===== config.mk =====
export PLATFORM = ihp-sg13g2
export DESIGN_NAME = dht11_temp_reader
export DESIGN_NICKNAME = d
export VERILOG_FILES = /design/src/rtl/dht11_temp_reader.sv
export SDC_FILE = /design/constraint.sdc
export NUM_CORES = 1
export LEC_CHECK = 0
export ABC_CLOCK_PERIOD_IN_PS = 2450
export BUFFER_PORTS_ARGS = -buffer_cell sg13g2_buf_2
export CORE_ASPECT_RATIO = 0.75
export CORE_MARGIN = 22
export CORE_UTILIZATION = 62
export CTS_BUF_LIST = sg13g2_buf_2 sg13g2_buf_4 sg13g2_buf_8
export DETAILED_ROUTE_END_ITERATION = 8
export GPL_ROUTABILITY_DRIVEN = 0
export PLACE_DENSITY = 0.83
export SYNTH_ARGS = -nofsm -noshare
export SYNTH_HDL_FRONTEND = slang
export SYNTH_SLANG_ARGS = --single-unit

===== constraint.sdc =====
create_clock -name clk -period 2.45 [get_ports clk]
set_input_delay 0.1225 -clock clk [delete_from_list [all_inputs] [get_ports clk]]
set_output_delay 0.1225 -clock clk [all_outputs]
set_load 0.01 [all_outputs]

===== src/rtl/dht11_temp_reader.sv =====
// dht11_temp_reader: single-wire DHT11-class sensor reader; periodic start pulse, 40-bit frame decode, checksum validation
//   clk          in   system clock
//   reset        in   asynchronous active-low reset
//   dq_in        in   raw data-line level, asynchronous to clk
//   dq_drive_low out  1 = pull the line low, 0 = release it
//   tempV        out  last valid integer temperature, degrees C
//   humidity     out  last valid integer relative humidity, %
//   valid        out  one-cycle pulse coincident with a tempV/humidity update
//   error        out  sticky timeout/checksum flag, cleared by the next good frame
//   busy         out  high from start pulse until back in IDLE
module dht11_temp_reader #(
    parameter int unsigned CLK_HZ           = 100_000_000,
    parameter int unsigned START_LOW_US     = 18000,
    parameter int unsigned SAMPLE_PERIOD_US = 1_000_000,
    parameter int unsigned BIT_THRESH_US    = 50,
    parameter int unsigned TIMEOUT_US       = 200
) (
    input  logic       clk,
    input  logic       reset,
    input  logic       dq_in,
    output logic       dq_drive_low,
    output logic [7:0] tempV,
    output logic [7:0] humidity,
    output logic       valid,
    output logic       error,
    output logic       busy
);
    localparam int unsigned DIV = CLK_HZ / 1_000_000;
    localparam int DW = (DIV > 1) ? $clog2(DIV) : 1;
    localparam logic [DW-1:0] DIV_LAST = DW'(DIV - 1);
    typedef enum logic [2:0] {IDLE, START, REL, RESP_L, RESP_H, BIT_L, BIT_H, CHECK} state_t;
    state_t state, next;
    logic [DW-1:0] div_cnt;
    logic us_tick, timeout, shift, fail, sum_ok;
    logic [31:0] us_cnt, cnt_nxt;
    logic dq_m, dq_s, dq_d;
    logic [39:0] frame;
    logic [5:0] idx;
    assign us_tick = div_cnt == DIV_LAST;
    // Every limit is tested against the value the timer reaches on this tick,
    // so a phase lasting N us is measured as exactly N.
    assign cnt_nxt = us_cnt + 32'(us_tick);
    assign timeout = cnt_nxt >= TIMEOUT_US;
    assign sum_ok  = frame[7:0] == frame[39:32] + frame[31:24] + frame[23:16] + frame[15:8];
    always_ff @(posedge clk or negedge reset)
        if (!reset) state <= IDLE;
        else state <= next;
    always_comb begin
        next  = state;
        shift = 1'b0;
        case (state)
            IDLE:   next = (cnt_nxt >= SAMPLE_PERIOD_US) ? START : IDLE;
            START:  next = (cnt_nxt >= START_LOW_US) ? REL : START;
            // Our own start pulse is still draining out of the synchronizer on
            // entry, so the sensor's response is taken as a falling edge.
            REL:    next = (dq_d && !dq_s) ? RESP_L : timeout ? IDLE : REL;
            RESP_L: next = dq_s ? RESP_H : timeout ? IDLE : RESP_L;
            RESP_H: next = !dq_s ? BIT_L : timeout ? IDLE : RESP_H;
            BIT_L:  next = dq_s ? BIT_H : timeout ? IDLE : BIT_L;
            BIT_H: begin
                shift = !dq_s;
                next  = !dq_s ? ((idx == 6'd39) ? CHECK : BIT_L) : timeout ? IDLE : BIT_H;
            end
            CHECK:  next = IDLE;
        endcase
        fail         = (state inside {REL, RESP_L, RESP_H, BIT_L, BIT_H}) && next == IDLE;
        dq_drive_low = state == START;
        busy         = state != IDLE;
    end
    always_ff @(posedge clk or negedge reset) begin
        if (!reset) begin
            {dq_m, dq_s, dq_d} <= 3'b111;
            div_cnt  <= '0;
            us_cnt   <= '0;
            frame    <= '0;
            idx      <= '0;
            tempV    <= '0;
            humidity <= '0;
            valid    <= 1'b0;
            error    <= 1'b0;
        end else begin
            {dq_m, dq_s, dq_d} <= {dq_in, dq_m, dq_s};
            div_cnt <= us_tick ? '0 : div_cnt + DW'(1);
            us_cnt  <= (next != state) ? '0 : cnt_nxt;
            idx     <= shift ? idx + 6'd1 : (state == RESP_H) ? 6'd0 : idx;
            if (shift) frame <= {frame[38:0], cnt_nxt > BIT_THRESH_US};
            valid <= state == CHECK && sum_ok;
            if (state == CHECK && sum_ok) begin
                humidity <= frame[39:32];
                tempV    <= frame[23:16];
            end
            error <= (fail || (state == CHECK && !sum_ok)) ? 1'b1 : (state == CHECK) ? 1'b0 : error;
        end
    end
endmodule


===== ihp-sg13g2_excerpts/config.mk =====
# From ihp-sg13g2/config.mk (excerpt)
# A value set with ?= is a default, which the design's own settings replace.
export DONT_USE_CELLS += \
sg13g2_lgcp_1 \
sg13g2_sighold \
sg13g2_slgcp_1 \
sg13g2_dfrbp_2
export MIN_ROUTING_LAYER    ?= Metal2
export MAX_ROUTING_LAYER    ?= Metal5

===== ihp-sg13g2_excerpts/tech.lef =====
# From ihp-sg13g2/lef/sg13g2_tech.lef (excerpt)
LAYER Metal2
  TYPE ROUTING ;
  DIRECTION VERTICAL ;
  PITCH 0.48 ;
  WIDTH 0.20 ;
END Metal2
LAYER Metal3
  TYPE ROUTING ;
  DIRECTION HORIZONTAL ;
  PITCH 0.42 ;
  WIDTH 0.20 ;
END Metal3
LAYER Metal4
  TYPE ROUTING ;
  DIRECTION VERTICAL ;
  PITCH 0.48 ;
  WIDTH 0.20 ;
END Metal4
LAYER Metal5
  TYPE ROUTING ;
  DIRECTION HORIZONTAL ;
  PITCH 0.42 ;
  WIDTH 0.20 ;
END Metal5
# From ihp-sg13g2/lef/sg13g2_stdcell.lef (excerpt)
SITE CoreSite
  CLASS CORE ;
  SIZE 0.48 BY 3.78 ;
END CoreSite

===== ihp-sg13g2_excerpts/setRC.tcl =====
# From ihp-sg13g2/setRC.tcl (excerpt)
# Resistance in kohm and capacitance in pF, per um of wire. Final timing uses extracted values instead.
set_layer_rc -layer Metal2 -resistance 2.53519E-03 -capacitance 1.69121E-04
set_layer_rc -layer Metal3 -resistance 1.54329E-03 -capacitance 1.82832E-04
set_layer_rc -layer Metal4 -resistance 6.31424E-04 -capacitance 1.66454E-04
set_layer_rc -layer Metal5 -resistance 6.84051E-04 -capacitance 8.57431E-05
set_wire_rc -signal -resistance 2.07259E-03 -capacitance 1.73072E-04
set_wire_rc -clock -resistance 2.48603E-03 -capacitance 1.44812E-04

===== ihp-sg13g2_excerpts/cells.lib =====
/* Excerpt of the cell library that the flow read, with its values unchanged. Cells: for some kinds
   of gate, the type with the most instances after synthesis of the first run. Some cells of the
   worst setup path after layout of the first run are included. Delay tables are given for some arcs
   of that path, cut to the rows and columns near its slews and loads. Where several tables fit an
   arc's edges, the slowest sets its delay; tables that set no delay on this path are left out.
   Further tables are examples, with their first few index points only. Other cells, attributes and
   tables are omitted. */
/* ihp-sg13g2/lib/sg13g2_stdcell_typ_1p20V_25C.lib */
library (sg13g2_stdcell_typ_1p20V_25C) {
  delay_model : table_lookup;
  capacitive_load_unit (1,pf);
  leakage_power_unit : "1pW";
  time_unit : "1ns";
  voltage_unit : "1V";
  input_threshold_pct_fall : 50;
  input_threshold_pct_rise : 50;
  nom_temperature : 25;
  nom_voltage : 1.2;
  output_threshold_pct_fall : 50;
  output_threshold_pct_rise : 50;
  slew_lower_threshold_pct_fall : 20;
  slew_lower_threshold_pct_rise : 20;
  slew_upper_threshold_pct_fall : 80;
  slew_upper_threshold_pct_rise : 80;
  operating_conditions (sg13g2_stdcell_typ_1p20V_25C) {
    process : 1;
    temperature : 25;
    voltage : 1.2;
  }
  lu_table_template (TIMING_DELAY_7x7ds1) {
    variable_1 : input_net_transition;
    variable_2 : total_output_net_capacitance;
  }
  power_lut_template (passive_POWER_7x1ds1) {
    variable_1 : input_transition_time;
  }
  cell (sg13g2_a21oi_2) {
    area : 14.5152;
    pin (Y) {
      direction : "output";
      function : "!((A1*A2)+B1)";
      max_capacitance : 0.6;
      timing () {
        related_pin : "A1";
        timing_sense : negative_unate;
        timing_type : combinational;
        cell_fall (TIMING_DELAY_7x7ds1) {
          index_1 ("0.174, 0.3294");
          index_2 ("0.001, 0.0468");
          values ( \
            "0.0806653, 0.212489", \
            "0.103948, 0.270867" \
          );
        }
      }
    }
    pin (A1) {
      direction : "input";
      capacitance : 0.00581304;
      rise_capacitance : 0.00575811;
      fall_capacitance : 0.00586796;
    }
    pin (A2) {
      direction : "input";
      capacitance : 0.00608028;
      rise_capacitance : 0.00617136;
      fall_capacitance : 0.0059892;
    }
    pin (B1) {
      direction : "input";
      capacitance : 0.00564011;
      rise_capacitance : 0.00578165;
      fall_capacitance : 0.00549856;
    }
  }
  cell (sg13g2_buf_4) {
    area : 14.5152;
    pin (X) {
      direction : "output";
      function : "A";
      max_capacitance : 1.2;
      timing () {
        related_pin : "A";
        timing_sense : positive_unate;
        timing_type : combinational;
        cell_rise (TIMING_DELAY_7x7ds1) {
          index_1 ("0.0186, 0.0966");
          index_2 ("0.001, 0.0936");
          values ( \
            "0.0708627, 0.146472", \
            "0.112562, 0.189354" \
          );
        }
      }
    }
    pin (A) {
      direction : "input";
      capacitance : 0.00370215;
      rise_capacitance : 0.0038592;
      fall_capacitance : 0.00354511;
    }
  }
  cell (sg13g2_dfrbpq_1) {
    area : 48.9888;
    cell_leakage_power : 510.516;
    pin (Q) {
      direction : "output";
      function : "IQ";
      max_capacitance : 0.3;
      timing () {
        related_pin : "CLK";
        timing_sense : non_unate;
        timing_type : rising_edge;
        cell_fall (TIMING_DELAY_7x7ds1) {
          index_1 ("0.0186, 0.0966");
          index_2 ("0.001, 0.0234, 0.039, 0.0648");
          values ( \
            "0.154285, 0.209118, 0.243731, 0.300859", \
            "0.191894, 0.246853, 0.281603, 0.338701" \
          );
        }
      }
    }
    pin (CLK) {
      direction : "input";
      capacitance : 0.00276968;
      rise_capacitance : 0.00296935;
      fall_capacitance : 0.00253673;
      internal_power () {
        rise_power (passive_POWER_7x1ds1) {
          index_1 ("0.0186, 0.0966, 0.174");
          values ( \
            "0.0110468, 0.0106605, 0.0106869" \
          );
        }
      }
    }
    pin (D) {
      direction : "input";
      capacitance : 0.00141962;
      rise_capacitance : 0.00140953;
      fall_capacitance : 0.00142972;
    }
    pin (RESET_B) {
      direction : "input";
      capacitance : 0.00508666;
      rise_capacitance : 0.00509659;
      fall_capacitance : 0.00507838;
    }
    ff (IQ,IQN) {
      clear : "RESET_B'";
      clocked_on : "CLK";
      next_state : "D";
    }
  }
  cell (sg13g2_mux2_1) {
    area : 18.144;
    cell_leakage_power : 246.339;
    pin (X) {
      direction : "output";
      function : "(!S*A0)+(S*A1)";
      max_capacitance : 0.3;
    }
    pin (A0) {
      direction : "input";
      capacitance : 0.00278055;
      rise_capacitance : 0.00282301;
      fall_capacitance : 0.00273808;
    }
    pin (A1) {
      direction : "input";
      capacitance : 0.00288461;
      rise_capacitance : 0.0029269;
      fall_capacitance : 0.00284232;
    }
    pin (S) {
      direction : "input";
      capacitance : 0.00505031;
      rise_capacitance : 0.00509659;
      fall_capacitance : 0.00500403;
    }
  }
  cell (sg13g2_mux2_2) {
    area : 19.9584;
    pin (X) {
      direction : "output";
      function : "(!S*A0)+(S*A1)";
      max_capacitance : 0.6;
      timing () {
        related_pin : "S";
        timing_sense : negative_unate;
        timing_type : combinational;
        when : "(A0 * !A1)";
        cell_fall (TIMING_DELAY_7x7ds1) {
          index_1 ("0.0186, 0.0966, 0.174, 0.3294");
          index_2 ("0.001, 0.0468");
          values ( \
            "0.15996, 0.238554", \
            "0.193317, 0.272163", \
            "0.214624, 0.293276", \
            "0.245266, 0.323874" \
          );
        }
      }
    }
    pin (A0) {
      direction : "input";
      capacitance : 0.00277208;
      rise_capacitance : 0.00281155;
      fall_capacitance : 0.0027326;
    }
    pin (A1) {
      direction : "input";
      capacitance : 0.00287527;
      rise_capacitance : 0.00291488;
      fall_capacitance : 0.00283566;
    }
    pin (S) {
      direction : "input";
      capacitance : 0.00504218;
      rise_capacitance : 0.0050886;
      fall_capacitance : 0.00499575;
    }
  }
  cell (sg13g2_nand2_1) {
    area : 7.2576;
    cell_leakage_power : 81.2456;
    pin (Y) {
      direction : "output";
      function : "!(A*B)";
      max_capacitance : 0.3;
    }
    pin (A) {
      direction : "input";
      capacitance : 0.00288593;
      rise_capacitance : 0.00292764;
      fall_capacitance : 0.00284422;
    }
    pin (B) {
      direction : "input";
      capacitance : 0.00297812;
      rise_capacitance : 0.00309603;
      fall_capacitance : 0.0028602;
    }
  }
  cell (sg13g2_nor2_1) {
    area : 7.2576;
    cell_leakage_power : 82.9235;
    pin (Y) {
      direction : "output";
      function : "!(A+B)";
      max_capacitance : 0.3;
    }
    pin (A) {
      direction : "input";
      capacitance : 0.00304068;
      rise_capacitance : 0.00301218;
      fall_capacitance : 0.00306918;
    }
    pin (B) {
      direction : "input";
      capacitance : 0.00291906;
      rise_capacitance : 0.00299277;
      fall_capacitance : 0.00284534;
    }
  }
  cell (sg13g2_o21ai_1) {
    area : 9.072;
    pin (Y) {
      direction : "output";
      function : "!((A1+A2)*B1)";
      max_capacitance : 0.3;
      timing () {
        related_pin : "A1";
        timing_sense : negative_unate;
        timing_type : combinational;
        cell_rise (TIMING_DELAY_7x7ds1) {
          index_1 ("0.0186, 0.0966, 0.174");
          index_2 ("0.001, 0.0234");
          values ( \
            "0.0668415, 0.223627", \
            "0.0953483, 0.256032", \
            "0.113884, 0.283765" \
          );
        }
      }
    }
    pin (A1) {
      direction : "input";
      capacitance : 0.00337155;
      rise_capacitance : 0.00346418;
      fall_capacitance : 0.00327892;
    }
    pin (A2) {
      direction : "input";
      capacitance : 0.0033406;
      rise_capacitance : 0.00352754;
      fall_capacitance : 0.00315366;
    }
    pin (B1) {
      direction : "input";
      capacitance : 0.00320963;
      rise_capacitance : 0.00329962;
      fall_capacitance : 0.00311964;
    }
  }
  cell (sg13g2_xnor2_1) {
    area : 14.5152;
    cell_leakage_power : 194.767;
    pin (Y) {
      direction : "output";
      function : "!(A^B)";
      max_capacitance : 0.3;
    }
    pin (A) {
      direction : "input";
      capacitance : 0.00562179;
      rise_capacitance : 0.00565498;
      fall_capacitance : 0.0055886;
    }
    pin (B) {
      direction : "input";
      capacitance : 0.00508831;
      rise_capacitance : 0.00510961;
      fall_capacitance : 0.00506701;
    }
  }
}

-- Word-level counts from Yosys, hierarchy flattened
Index checks and enable logic that the tools add are counted.
- $lt $le $gt $ge: 4
- eq/ne operators: 11
- $add $sub $neg: 6
- reductions and logical operators: 13
- muxes and demuxes: 21
- operators with widths (cell ; number):
    adder 32 x 1 -> 32 bit ; 1
    greater-or-equal comparator 32 x 15 -> 1 bit, second input constant ; 1
    greater-or-equal comparator 32 x 20 -> 1 bit, second input constant ; 1
    greater-or-equal comparator 32 x 8 -> 1 bit, second input constant ; 1
    greater-than comparator 32 x 6 -> 1 bit, second input constant ; 1
    2-to-1 mux 32 bit ; 1
    adder 8 bit ; 3
    one-hot mux 3 bit (8 select lines) ; 1
    2-to-1 mux 3 bit ; 7
    equality test 3 bit, second input constant ; 4
    2-to-1 mux 6 bit ; 2
    2-to-1 mux 2 bit ; 5
    equality test 8 bit ; 1
    adder 7 x 1 -> 7 bit, second input constant ; 1
    equality test 7 bit, second input constant ; 1
    2-to-1 mux 7 bit ; 1
    adder 6 x 1 -> 6 bit, second input constant ; 1
    equality test 3 x 2 -> 1 bit, second input constant ; 2
    equality test 6 bit, second input constant ; 1
    zero test 3 bit ; 2
    nonzero test 5 bit ; 1
    logical AND 1 bit ; 4
    2-to-1 mux 1 bit ; 4
    nonzero test 2 bit ; 2
    other kinds (5) ; 6
- output and inout bits: 20
- register bits: 109

-- Depth between registers and ports, before layout
Gate-level depths: netlist of the first run.
- depth in word-level cells: 10
- depth in mapped cells: 16
- gate-level depth less buffers: 11

-- Worst setup path after synthesis of the first run
No wires, ideal clock.
- kind: register to register
- from: register frame[18]
- to: register humidity[4]
- cell stages (with the launch flop): 15
- path buffers: 3
- slack: 0.295 ns
- arrival time: 2.033 ns
- clock period less this slack: 2.155 ns
- required time: 2.328 ns
- cells stage by stage: dfrbpq_1 -> buf_8 -> o21ai_1 -> nand2_1 -> xnor2_1 -> xnor2_1 -> a21oi_2 -> a221oi_1 -> a22oi_1 -> nor3_2 -> mux2_2 -> a221oi_1 -> buf_8 -> buf_16 -> mux2_1
- word-level cells in the longest chain between the ends: 4
- RTL lines (element ; line ; RTL):
    start: declaration ; 37 ; logic [39:0] frame;
    start signal: assignment ; 86 ; if (shift) frame <= {frame[38:0], cnt_nxt > BIT_THRESH_US};
    adder 8 bit (2 in series) ; 44 ; assign sum_ok = frame[7:0] == frame[39:32] + frame[31:24] + frame[23:16] + frame[15:8];
    equality test 8 bit ; 44 ;
    logical AND 1 bit ; 88 ; if (state == CHECK && sum_ok) begin
    end signal: assignment ; 89 ; humidity <= frame[39:32];
    end: declaration ; 23 ; output logic [7:0] humidity,
Every way passes these cells.
A chain may end at the register's enable or synchronous reset.

-- Worst setup path in the final report of the first run
- from: register frame[18]
- to: register tempV[3]
- word-level cells in the longest chain between the ends: 4
- RTL lines (element ; line ; RTL):
    adder 8 bit (2 in series) ; 44 ;
    equality test 8 bit ; 44 ;
    logical AND 1 bit ; 88 ;
    end signal: assignment ; 90 ; tempV <= frame[23:16];
    end: declaration ; 22 ; output logic [7:0] tempV,
Every way passes these cells.

-- Use of the excerpt's cells after synthesis of the first run
- cells by type (cell type ; number ; area (um^2)):
    dfrbpq_1 ; 97 ; 4751.9
    mux2_1 ; 52 ; 943.5
    xnor2_1 ; 51 ; 740.3
    nor2_1 ; 51 ; 370.1
    nand2_1 ; 41 ; 297.6
    o21ai_1 ; 34 ; 308.4
    buf_4 ; 7 ; 101.6
    mux2_2 ; 3 ; 59.9
    a21oi_2 ; 2 ; 29.0
    other types (25) ; 222 ; 2251.3
    total ; 560 ; 9853.6

-- Slew, load and delay along the final worst setup path of the first run
With extracted wires. A load is pins plus wire; the timer also models wire resistance, so a delay can differ from the table's value at that load.
- kind: register to register
- clock arrival at the launching flip-flop: 0.2299 ns
- arc by arc (cell type ; pins ; edges ; input wire delay (ns) ; slew at the input (ns) ; fanout ; output load (pF) ; arc delay (ns)):
    dfrbpq_1 ; CLK -> Q ; rise -> fall ; 0.0000 ; 0.0338 ; 6 ; 0.0272 ; 0.2246
    o21ai_1 ; A1 -> Y ; fall -> rise ; 0.0004 ; 0.0890 ; 1 ; 0.0046 ; 0.1187
    nand2_1 ; B -> Y ; rise -> fall ; 0.0000 ; 0.0884 ; 2 ; 0.0124 ; 0.1098
    xnor2_1 ; B -> Y ; fall -> fall ; 0.0002 ; 0.0851 ; 1 ; 0.0074 ; 0.1258
    xnor2_1 ; B -> Y ; fall -> rise ; 0.0001 ; 0.0717 ; 5 ; 0.0263 ; 0.2215
    a21oi_2 ; A1 -> Y ; rise -> fall ; 0.0004 ; 0.2433 ; 1 ; 0.0049 ; 0.1036
    a221oi_1 ; A2 -> Y ; fall -> rise ; 0.0000 ; 0.0698 ; 1 ; 0.0040 ; 0.1656
    buf_2 ; A -> X ; rise -> rise ; 0.0000 ; 0.1190 ; 4 ; 0.0225 ; 0.1339
    a21oi_2 ; A2 -> Y ; rise -> fall ; 0.0005 ; 0.0580 ; 1 ; 0.0078 ; 0.0701
    nor3_2 ; B -> Y ; fall -> rise ; 0.0001 ; 0.0668 ; 2 ; 0.0127 ; 0.1329
    mux2_2 ; S -> X ; rise -> fall ; 0.0002 ; 0.1177 ; 1 ; 0.0051 ; 0.2061
    a221oi_1 ; A2 -> Y ; fall -> rise ; 0.0001 ; 0.0398 ; 2 ; 0.0074 ; 0.1844
    buf_2 ; A -> X ; rise -> rise ; 0.0000 ; 0.1624 ; 2 ; 0.0111 ; 0.1301
    buf_4 ; A -> X ; rise -> rise ; 0.0002 ; 0.0392 ; 8 ; 0.0546 ; 0.1251
    mux2_1 ; S -> X ; rise -> fall ; 0.0015 ; 0.0692 ; 1 ; 0.0034 ; 0.1673
- arrival time: 2.4529 ns
- required time: 2.5620 ns
- slack: 0.1091 ns

==> flow_summary.yaml, run 1 <==
power_and_ir_drop:
  leakagePower_nw: 368
  power_density_mw_per_mm2: 296
  peakVddDrop_mv: 2.81
floorplanning:
  dieArea_mm2: 0.0290
  coreArea_mm2: 0.0154
  io_pins: 23
  die_x_um: 190
  row_count: 28
  start_util_pct: 64.0
  n_tap_cell: 0
  fp.dieH_um: 153
cts:
  cts_buffer_depth: 2
  path_clk_slew_ns: 0.03
  cts_made_buffers: 17
  cts_sinks: 97
  cts_tree: "done"
  cts-root-buf: "buf_8"
  cts.htree.levels: 4
  insertion_delay_ns: 0.23
worst_setup_path:
  crit_chain: "o21ai_1 > nand2_1 > xnor2_1 > xnor2_1 > a21oi_2 > a221oi_1 > buf_2 > a21oi_2 > nor3_2 > mux2_2 > a221oi_1 > buf_2 > buf_4 > mux2_1"
  cp.required_ns: 2.56
  critPathTopFamily: "compound AO/OA/AOI/OAI gates"
  crit_fanout: 8
  cp-startpoint: "frame[18]"
  cp_slowest_cell: "dfrbpq_1"
  cp_num_buf_inv: 3
  reg2reg_from: "frame[18]"
  crit_path_max_incr_delay_ns: 0.22
  cp-end-kind: "flip-flop"
  crit_type: "reg2reg"
  startpoint_type: "flip-flop"
  critical_path_arrival_ns: 2.45
placement:
  pre_cts_ws_ns: -0.0661
  place_inst: 585
  numPortBuffers: 22
  dp.final_hpwl_um: 11000
run:
  maxCapViolations: 0
synth:
  syn-mean-instance-area_um2: 17.6
  synth_fp_nets: 563
  ys_ff_latch: 97
  synthTopCellsByCount: "dfrbpq_1 (97), mux2_1 (52), nor2_1 (51), xnor2_1 (51), nand2_1 (41)"
  synth_top_area_share_pct: 48.2
  yosysUniqueCellTypes: 34
  yosysWarnings: 1
  synth.area.top_cells: "dfrbpq_1 (48%), mux2_1 (9.6%), xnor2_1 (7.5%), nor2_1 (3.8%), o21ai_1 (3.1%)"
  netlist_area_mm2: 0.00985
  netlist_instances: 560
  synth_top_flop_cell: "dfrbpq_1"
  ys_seq_area_share_pct: 48.2
  yosys.area.top_type: "dfrbpq_1"
  synth_most_common_cell: "dfrbpq_1"
hold_path:
  hp-start: "dq_m"
  min_path_type: "reg2reg"
timing:
  fanout_violations: 1
  final.min_clock_period_ns: 2.34
  fin_ws_ns: 0.109
  whs_ns: 0.195
  finalCritPeriodShare_pct: 95.5
  fmax_mhz: 427
  tightest_slew_ns: 0.308
  finalHoldViolCount: 0
  grt_setup_unrepaired: "yes"
  slew_viol_final: 0
  setup_viol: 0
  slew_headroom_pct: 87.7
  fin_skew_ns: 0.00406
final_layout:
  antennaDiodeCount: 0
  final_cell_count_no_fill: 624
  nFillCells: 704
  register_area_mm2: 0.00476
  syn2layout_area_growth_pct: 6.43
  fin_nets: 614
  drive_gt1_share_pct: 9.13
  utilization_pct: 68.1
  multi_input_area_mm2: 0.00449
global_route:
  grt-ovfl-total: 0
  grt_pass1_wl_um: 24500
  first_global_vias: 4082
  globalRouteTotalUtil_pct: 7.08
  antenna_found_initial: 0
  grt_max_degree: 17
detailed_routing:
  route.detailed.drc: 0
  num_vias: 3946
  wl_um: 14800
  dr.pass1.iters: 4
  post_drt_wl_per_cell_um: 23.8
  drtIter0Drc: 188
  ant_nets: 0
  drt-vias-per-instance: 6.32
outcome:
  violations: "max-fanout violations"
  status: "finished with violations"
==> stage by stage <==
| step | setup TNS, ns | cell area [um2] | total power, mW |
|---|---|---|---|
| floorplan | 0 | 9850 | 2.16 |
| global placement | 0 | 9910 | 2.19 |
| detailed placement | -0.782 | 9910 | 2.19 |
| CTS | 0 | 10400 | 3.12 |
| global route | -0.333 | 10500 | 3.18 |
| finish | 0 | 10500 | 3.10 |
==> report_power, final <==
group	internal [mW]	total (mW)	switching (mW)
combinational	0.00655	0.0309	0.0243
sequential	2.13	2.14	0.000934
clock	0.524	0.934	0.410
==> worst paths after layout <==
path,to,slack [ns],cells past startpoint
max in group asynchronous,idx[5],1.60,4
worst max-delay path,tempV[3],0.11,14
worst min-delay path,dq_s,0.19,0
min in group asynchronous,frame[22],0.24,2
worst max register to register,tempV[3],0.11,14
worst min register to register,dq_s,0.19,0
==> area by class of cell <==
class	instances	share of cell area (%)
flip-flops and latches	97	45.3
clock buffers	17	3.82
repair buffers	73	5.74
clock inverters	15	0.779
multi-input cells	394	42.9
inverters	28	1.45
==> timing repair <==
action	in CTS	in global routing
setup buffers	0	6
pin swaps	1	8
gates resized for setup	2	6
hold endpoints to repair	1	0
hold buffers	1	0
setup endpoints to repair	15	18
==> kinds of logic after synthesis <==
family	synth area share (%)
AOI/OAI and AO/OA	8.96
xor gates and xnor gates	10.2
buffers and inverters	6.26
DFF	48.2
muxes	10.2
and+or+nand+nor	16.2
==> layer usage <==
metal | wire length [um] | share of wire [%] | vias to the layer above | GRT usage (%)
Metal5 | 0 | 0 | - | 0
Metal4 | 379 | 2.6 | 0 | 0
Metal3 | 7000 | 47 | 88 | 12.0
Metal2 | 7450 | 50 | 1779 | 16.8
Metal1 | - | - | 2079 | -
==> placed cells by master (no fill, tap or decap), types with 11 or more instances in the layout <==
cell / n
xnor2_1: 51
a21oi_1: 21
xor2_1: 18
buf_8: 17
inv_1: 43
nor2_1: 50
nor2b_1: 11
nand2_1: 41
mux2_1: 52
buf_2: 27
nand3_1: 19
buf_1: 43
nor3_1: 15
o21ai_1: 34
a21o_1: 13
dfrbpq_1: 95
==> sequential cells by signal (all words and copies together) (netlist names) <==
signal,cells
idx,6
us_cnt,20
dq_d,1
humidity,8
div_cnt,7
dq_m,1
dq_s,1
frame,40
error,1
state,3
tempV,8
valid,1
(Power assumes the default switching activity.)
==> run 2, diff against run 1 <==
Settings changed: GPL_TIMING_DRIVEN from default to 0, PLACE_DENSITY 0.83 to 0.9.
==> flow_summary.yaml, run 2 (synthesis results as in run 1) <==
outcome:
  status: "finished with violations"
  violations: "max-fanout violations, negative setup slack"
final_layout:
  reg.largest.list: "frame (40), us_cnt (20)"
  final_cell_mix: "dfrbpq_1 (92), buf_1 (82), mux2_1 (52)"
  layout_commonest_cell: "dfrbpq_1"
  largest_reg_flops: 40
  regMostFlops: "frame"
  nFillCells: 621
  final_cell_count_no_fill: 685
  syn2layout_area_growth_pct: 14.3
  fin_nets: 675
  drive_gt1_share_pct: 12.6
  antennaDiodeCount: 0
  multi_input_area_mm2: 0.00451
  register_area_mm2: 0.00476
detailed_routing:
  num_vias: 4360
  drt-vias-per-instance: 6.36
  route.detailed.drc: 0
  dr.pass1.iters: 4
  ant_nets: 0
  post_drt_wl_per_cell_um: 25.2
  drtIter0Drc: 354
  wl_um: 17200
power_and_ir_drop:
  p_int_mw: 2.67
  p_comb_share_pct: 1.0
  leakagePower_nw: 345
  clkPwrFrac_pct: 30.0
  power_density_mw_per_mm2: 275
  netSwitchingFraction_pct: 13.9
  peakVddDrop_mv: 2.87
  power_switching_mw: 0.430
  power_mw: 3.10
  seq_power_share_pct: 69.0
global_route:
  metal3_usage_pct: 13.1
  grt-ovfl-total: 0
  metal4_usage_pct: 0
  grt_max_degree: 17
  antenna_found_initial: 0
  use_metal2_pct: 19.7
  busiest_layer: "Metal2"
  globalRouteTotalUtil_pct: 8.03
  first_global_vias: 4423
  grt_pass1_wl_um: 27700
timing:
  finalHoldViolCount: 0
  fin_skew_ns: 0.0143
  grt_setup_unrepaired: "yes"
  slew_headroom_pct: 86.1
  whs_ns: 0.207
  final.min_clock_period_ns: 2.55
  fanout_violations: 1
  fmax_mhz: 393
  slew_viol_final: 0
  fin_ws_ns: -0.0975
  finalCritPeriodShare_pct: 104
  tightest_slew_ns: 0.348
  fin_tns_setup_ns: -1.11
  setup_viol: 15
cts:
  cts_buffer_depth: 2
  cts_made_buffers: 17
  cts.htree.levels: 4
  insertion_delay_ns: 0.24
  cts_sinks: 97
  cts-root-buf: "buf_8"
  cts_tree: "done"
  path_clk_slew_ns: 0.03
worst_setup_path:
  regToRegSetupSlack_ns: -0.1
  crit_top_cell: "buf_2"
  crit_path_max_incr_delay_ns: 0.22
  cp.required_ns: 2.57
  cp-end-kind: "flip-flop"
  crit_fanout: 8
  cp_slowest_cell: "mux2_2"
  reg2reg_depth: 19
  crit_chain: "buf_1 > buf_2 > a21oi_1 > nor2_2 > a21oi_1 > nor2_2 > buf_1 > a21oi_2 > a221oi_1 > buf_2 > a22oi_1 > nor3_2 > mux2_2 > a221oi_1 > buf_8 > buf_16 > buf_2 > buf_16 > mux2_1"
  crit_type: "reg2reg"
  startpoint_type: "flip-flop"
  cp_num_buf_inv: 8
  critical_path_arrival_ns: 2.67
  critPathTopFamily: "buffers and inverters"
  r2r-end: "humidity[7]"
  reg2reg_from: "frame[8]"
hold_path:
  min_path_type: "reg2reg"
  min_path_cells: 0
  hp-start: "dq_s"
  min_to: "dq_d"
floorplanning:
  fp.dieH_um: 153
  dieArea_mm2: 0.0290
  n_tap_cell: 0
  die_x_um: 190
  row_count: 28
  coreArea_mm2: 0.0154
  io_pins: 23
  start_util_pct: 64.0
placement:
  dp.final_hpwl_um: 12400
  numPortBuffers: 22
  place_inst: 616
run:
  maxCapViolations: 0
[run 2: power by group through the flow]
stage	registers, mW	logic [mW]	clock network, mW
floorplan	2.16	0.00318	0
global placement	2.16	0.0241	0
detailed placement	2.16	0.0315	0
CTS	2.13	0.0326	0.942
global route	2.13	0.0359	0.996
finish	2.13	0.0325	0.928
[run 2: worst max-delay path by stage]
stage               from     endpoint  slack [ns]  depth (start not counted)
6_report        frame[8]  humidity[7]        -0.1                         19
5_1_grt        frame[17]  humidity[1]       -0.17                         16
3_3_place_gp   frame[17]  humidity[2]        0.06                         14
3_5_place_dp   frame[16]  humidity[1]       -0.96                         17
4_1_cts        frame[18]  humidity[2]     -0.0009                         16
2_1_floorplan  frame[18]  humidity[4]        0.29                         14
[run 2: layer usage]
| metal | vias up | wire [um] |
|---|---|---|
| Metal3 | 162 | 7690 |
| Metal2 | 1986 | 8730 |
| Metal5 | - | 39 |
| Metal4 | 8 | 783 |
| Metal1 | 2204 | - |
[run 2: timing repair]
action / in CTS / in global routing
hold buffers: 1 / 0
endpoints found under the hold margin: 1 / 0
setup endpoints to repair: 18 / 19
resized for setup: 21 / 8
pin swaps: 15 / 17
setup buffers: 19 / 21
[run 2: through the flow]
stage / worst slack [ns] / utilization (%) / instance area [um2]
3_5_place_dp: -0.962 / 66.9 / 10300
2_1_floorplan: 0.295 / - / 9850
4_1_cts: -0.000921 / 71.6 / 11000
3_3_place_gp: 0.0588 / 65.3 / 10100
5_1_grt: -0.173 / 73.2 / 11300
6_report: -0.0975 / 73.2 / 11300
[run 2: cell type report]
type	instances	share of cell area (%)
clock buffers	17	3.56
clock inverters	15	0.725
repair buffers	97	8.46
plain buffers	37	3.62
flip-flops and latches	97	42.3
multi-input cells	394	40.0
inverters	28	1.35
==> run 3, diff against run 2 <==
Settings changed: REMOVE_ABC_BUFFERS from default to 1.
==> flow_summary.yaml, run 3 (synthesis results as in run 1) <==
outcome:
  status: "finished with violations"
  violations: "max-fanout violations, negative setup slack"
worst_setup_path:
  startpoint_type: "flip-flop"
  cp.required_ns: 2.56
  critical_path_arrival_ns: 2.57
  crit_type: "reg2reg"
  cp-end-kind: "flip-flop"
  reg2reg_depth: 15
  crit_fanout: 8
power_and_ir_drop:
  seq_power_share_pct: 68.8
  power_mw: 3.10
  peakVddDrop_mv: 4.35
  netSwitchingFraction_pct: 14.1
  power_density_mw_per_mm2: 291
  p_int_mw: 2.66
  p_comb_share_pct: 1.0
  leakagePower_nw: 373
  power_switching_mw: 0.437
  clkPwrFrac_pct: 30.1
timing:
  tightest_slew_ns: 0.305
  final.min_clock_period_ns: 2.46
  fin_skew_ns: 0.00450
  fmax_mhz: 406
  fanout_violations: 1
  setup_viol: 8
  fin_ws_ns: -0.0114
  slew_viol_final: 0
  finalHoldViolCount: 0
  slew_headroom_pct: 87.8
  grt_setup_unrepaired: "yes"
  finalCritPeriodShare_pct: 100
  whs_ns: 0.207
detailed_routing:
  wl_um: 16600
  dr.pass1.iters: 4
  route.detailed.drc: 0
  num_vias: 4233
  drt-vias-per-instance: 6.69
  post_drt_wl_per_cell_um: 26.2
  ant_nets: 0
  drtIter0Drc: 433
cts:
  cts_sinks: 97
  cts_made_buffers: 17
  insertion_delay_ns: 0.23
  cts-root-buf: "buf_8"
  path_clk_slew_ns: 0.03
  cts.htree.levels: 4
  cts_tree: "done"
  cts_buffer_depth: 2
global_route:
  antenna_found_initial: 0
  grt_pass1_wl_um: 26300
  grt-ovfl-total: 0
  grt_max_degree: 17
  globalRouteTotalUtil_pct: 7.60
  first_global_vias: 4244
floorplanning:
  fp.dieH_um: 153
  io_pins: 23
  die_x_um: 190
  coreArea_mm2: 0.0154
  row_count: 28
  dieArea_mm2: 0.0290
  start_util_pct: 64.0
  n_tap_cell: 0
final_layout:
  syn2layout_area_growth_pct: 8.10
  stdcell_area_mm2: 0.0107
  final_cell_mix: "dfrbpq_1 (93), mux2_1 (52), xnor2_1 (51)"
  layout_commonest_cell: "dfrbpq_1"
  largest_reg_flops: 40
  drive_gt1_share_pct: 9.95
  fin_nets: 623
  nFillCells: 642
  regMostFlops: "frame"
  antennaDiodeCount: 0
  reg.largest.list: "frame (40), us_cnt (20)"
placement:
  numPortBuffers: 22
  pre_cts_ws_ns: -0.404
  place_area_mm2: 0.00989
  dp.final_hpwl_um: 11700
run:
  maxCapViolations: 0
hold_path:
  min_path_type: "reg2reg"
  min_path_cells: 0
## run 3: changes by cell type in the layout (fill, tap and decap cells not counted), sizes merged
| cell | previous run | this run |
|---|---|---|
| buf | 150 | 98 |
## run 3: power by group through the flow
stage / Combinational (mW) / Sequential, mW / Clock [mW]
after floorplan: 0.00184 / 2.16 / 0
after global routing: 0.0357 / 2.13 / 0.998
after global placement: 0.0222 / 2.16 / 0
after CTS: 0.0327 / 2.13 / 0.942
final: 0.0323 / 2.14 / 0.935
after detailed placement: 0.0315 / 2.16 / 0
## run 3: what timing repair did
item	CTS	global route
gates resized for setup	7	18
pin swaps	4	11
setup buffers	5	13
endpoints found under the hold margin	1	0
hold buffers	1	0
endpoints found under the setup margin	18	25
## run 3: final timing paths
| path | slack (ns) | startpoint | to |
|---|---|---|---|
| worst max-delay path | -0.01 | frame[18] | tempV[7] |
| worst min-delay path | 0.21 | dq_m | dq_s |
| worst max register to register | -0.01 | frame[18] | tempV[7] |
| worst min register to register | 0.21 | dq_m | dq_s |
| max in group asynchronous | 1.67 | reset | div_cnt[4] |
| min in group asynchronous | 0.30 | reset | state[1] |
## run 3: layout make-up
cell class	instances	area (um2)	share of cell area [%]
sequential	97	4760	44.7
multi-input combinational	394	4490	42.2
timing repair buffer	82	764	7.17
clock buffer	17	401	3.76
inverter	28	152	1.43
clock inverter	15	81.6	0.766
## run 3: per-layer routing
metal / global-route usage, % / vias to the layer above / wire length [um] / share of wire (%)
Metal1: - / 2092 / - / -
Metal2: 19.2 / 1979 / 8570 / 52
Metal3: 11.7 / 162 / 7130 / 43
Metal4: 0.402 / 0 / 885 / 5.3
Metal5: 0 / - / 0 / 0
## run 3: worst max-delay path, stage by stage (launching register included)
cell and delay (ns):
dfrbpq_1 0.22, o21ai_1 0.13, nand2_1 0.13, xnor2_1 0.12, xnor2_1 0.11, buf_2 0.12, a21oi_2 0.06, a221oi_1 0.16
buf_2 0.13, a22oi_1 0.09, nor3_2 0.15, mux2_2 0.21, a221oi_1 0.24, buf_4 0.21, buf_8 0.10, mux2_1 0.16
## run 3: through the flow
| step | TNS, ns | utilization, % | instances |
|---|---|---|---|
| 2_1_floorplan | -5.76 | - | 519 |
| 3_3_place_gp | -19.09 | 62.3 | 541 |
| 4_1_cts | 0 | 67.8 | 620 |
| 3_5_place_dp | -6.01 | 64.2 | 582 |
| 5_1_grt | -1.21 | 69.2 | 633 |
| 6_report | -0.0566 | 69.2 | 633 |
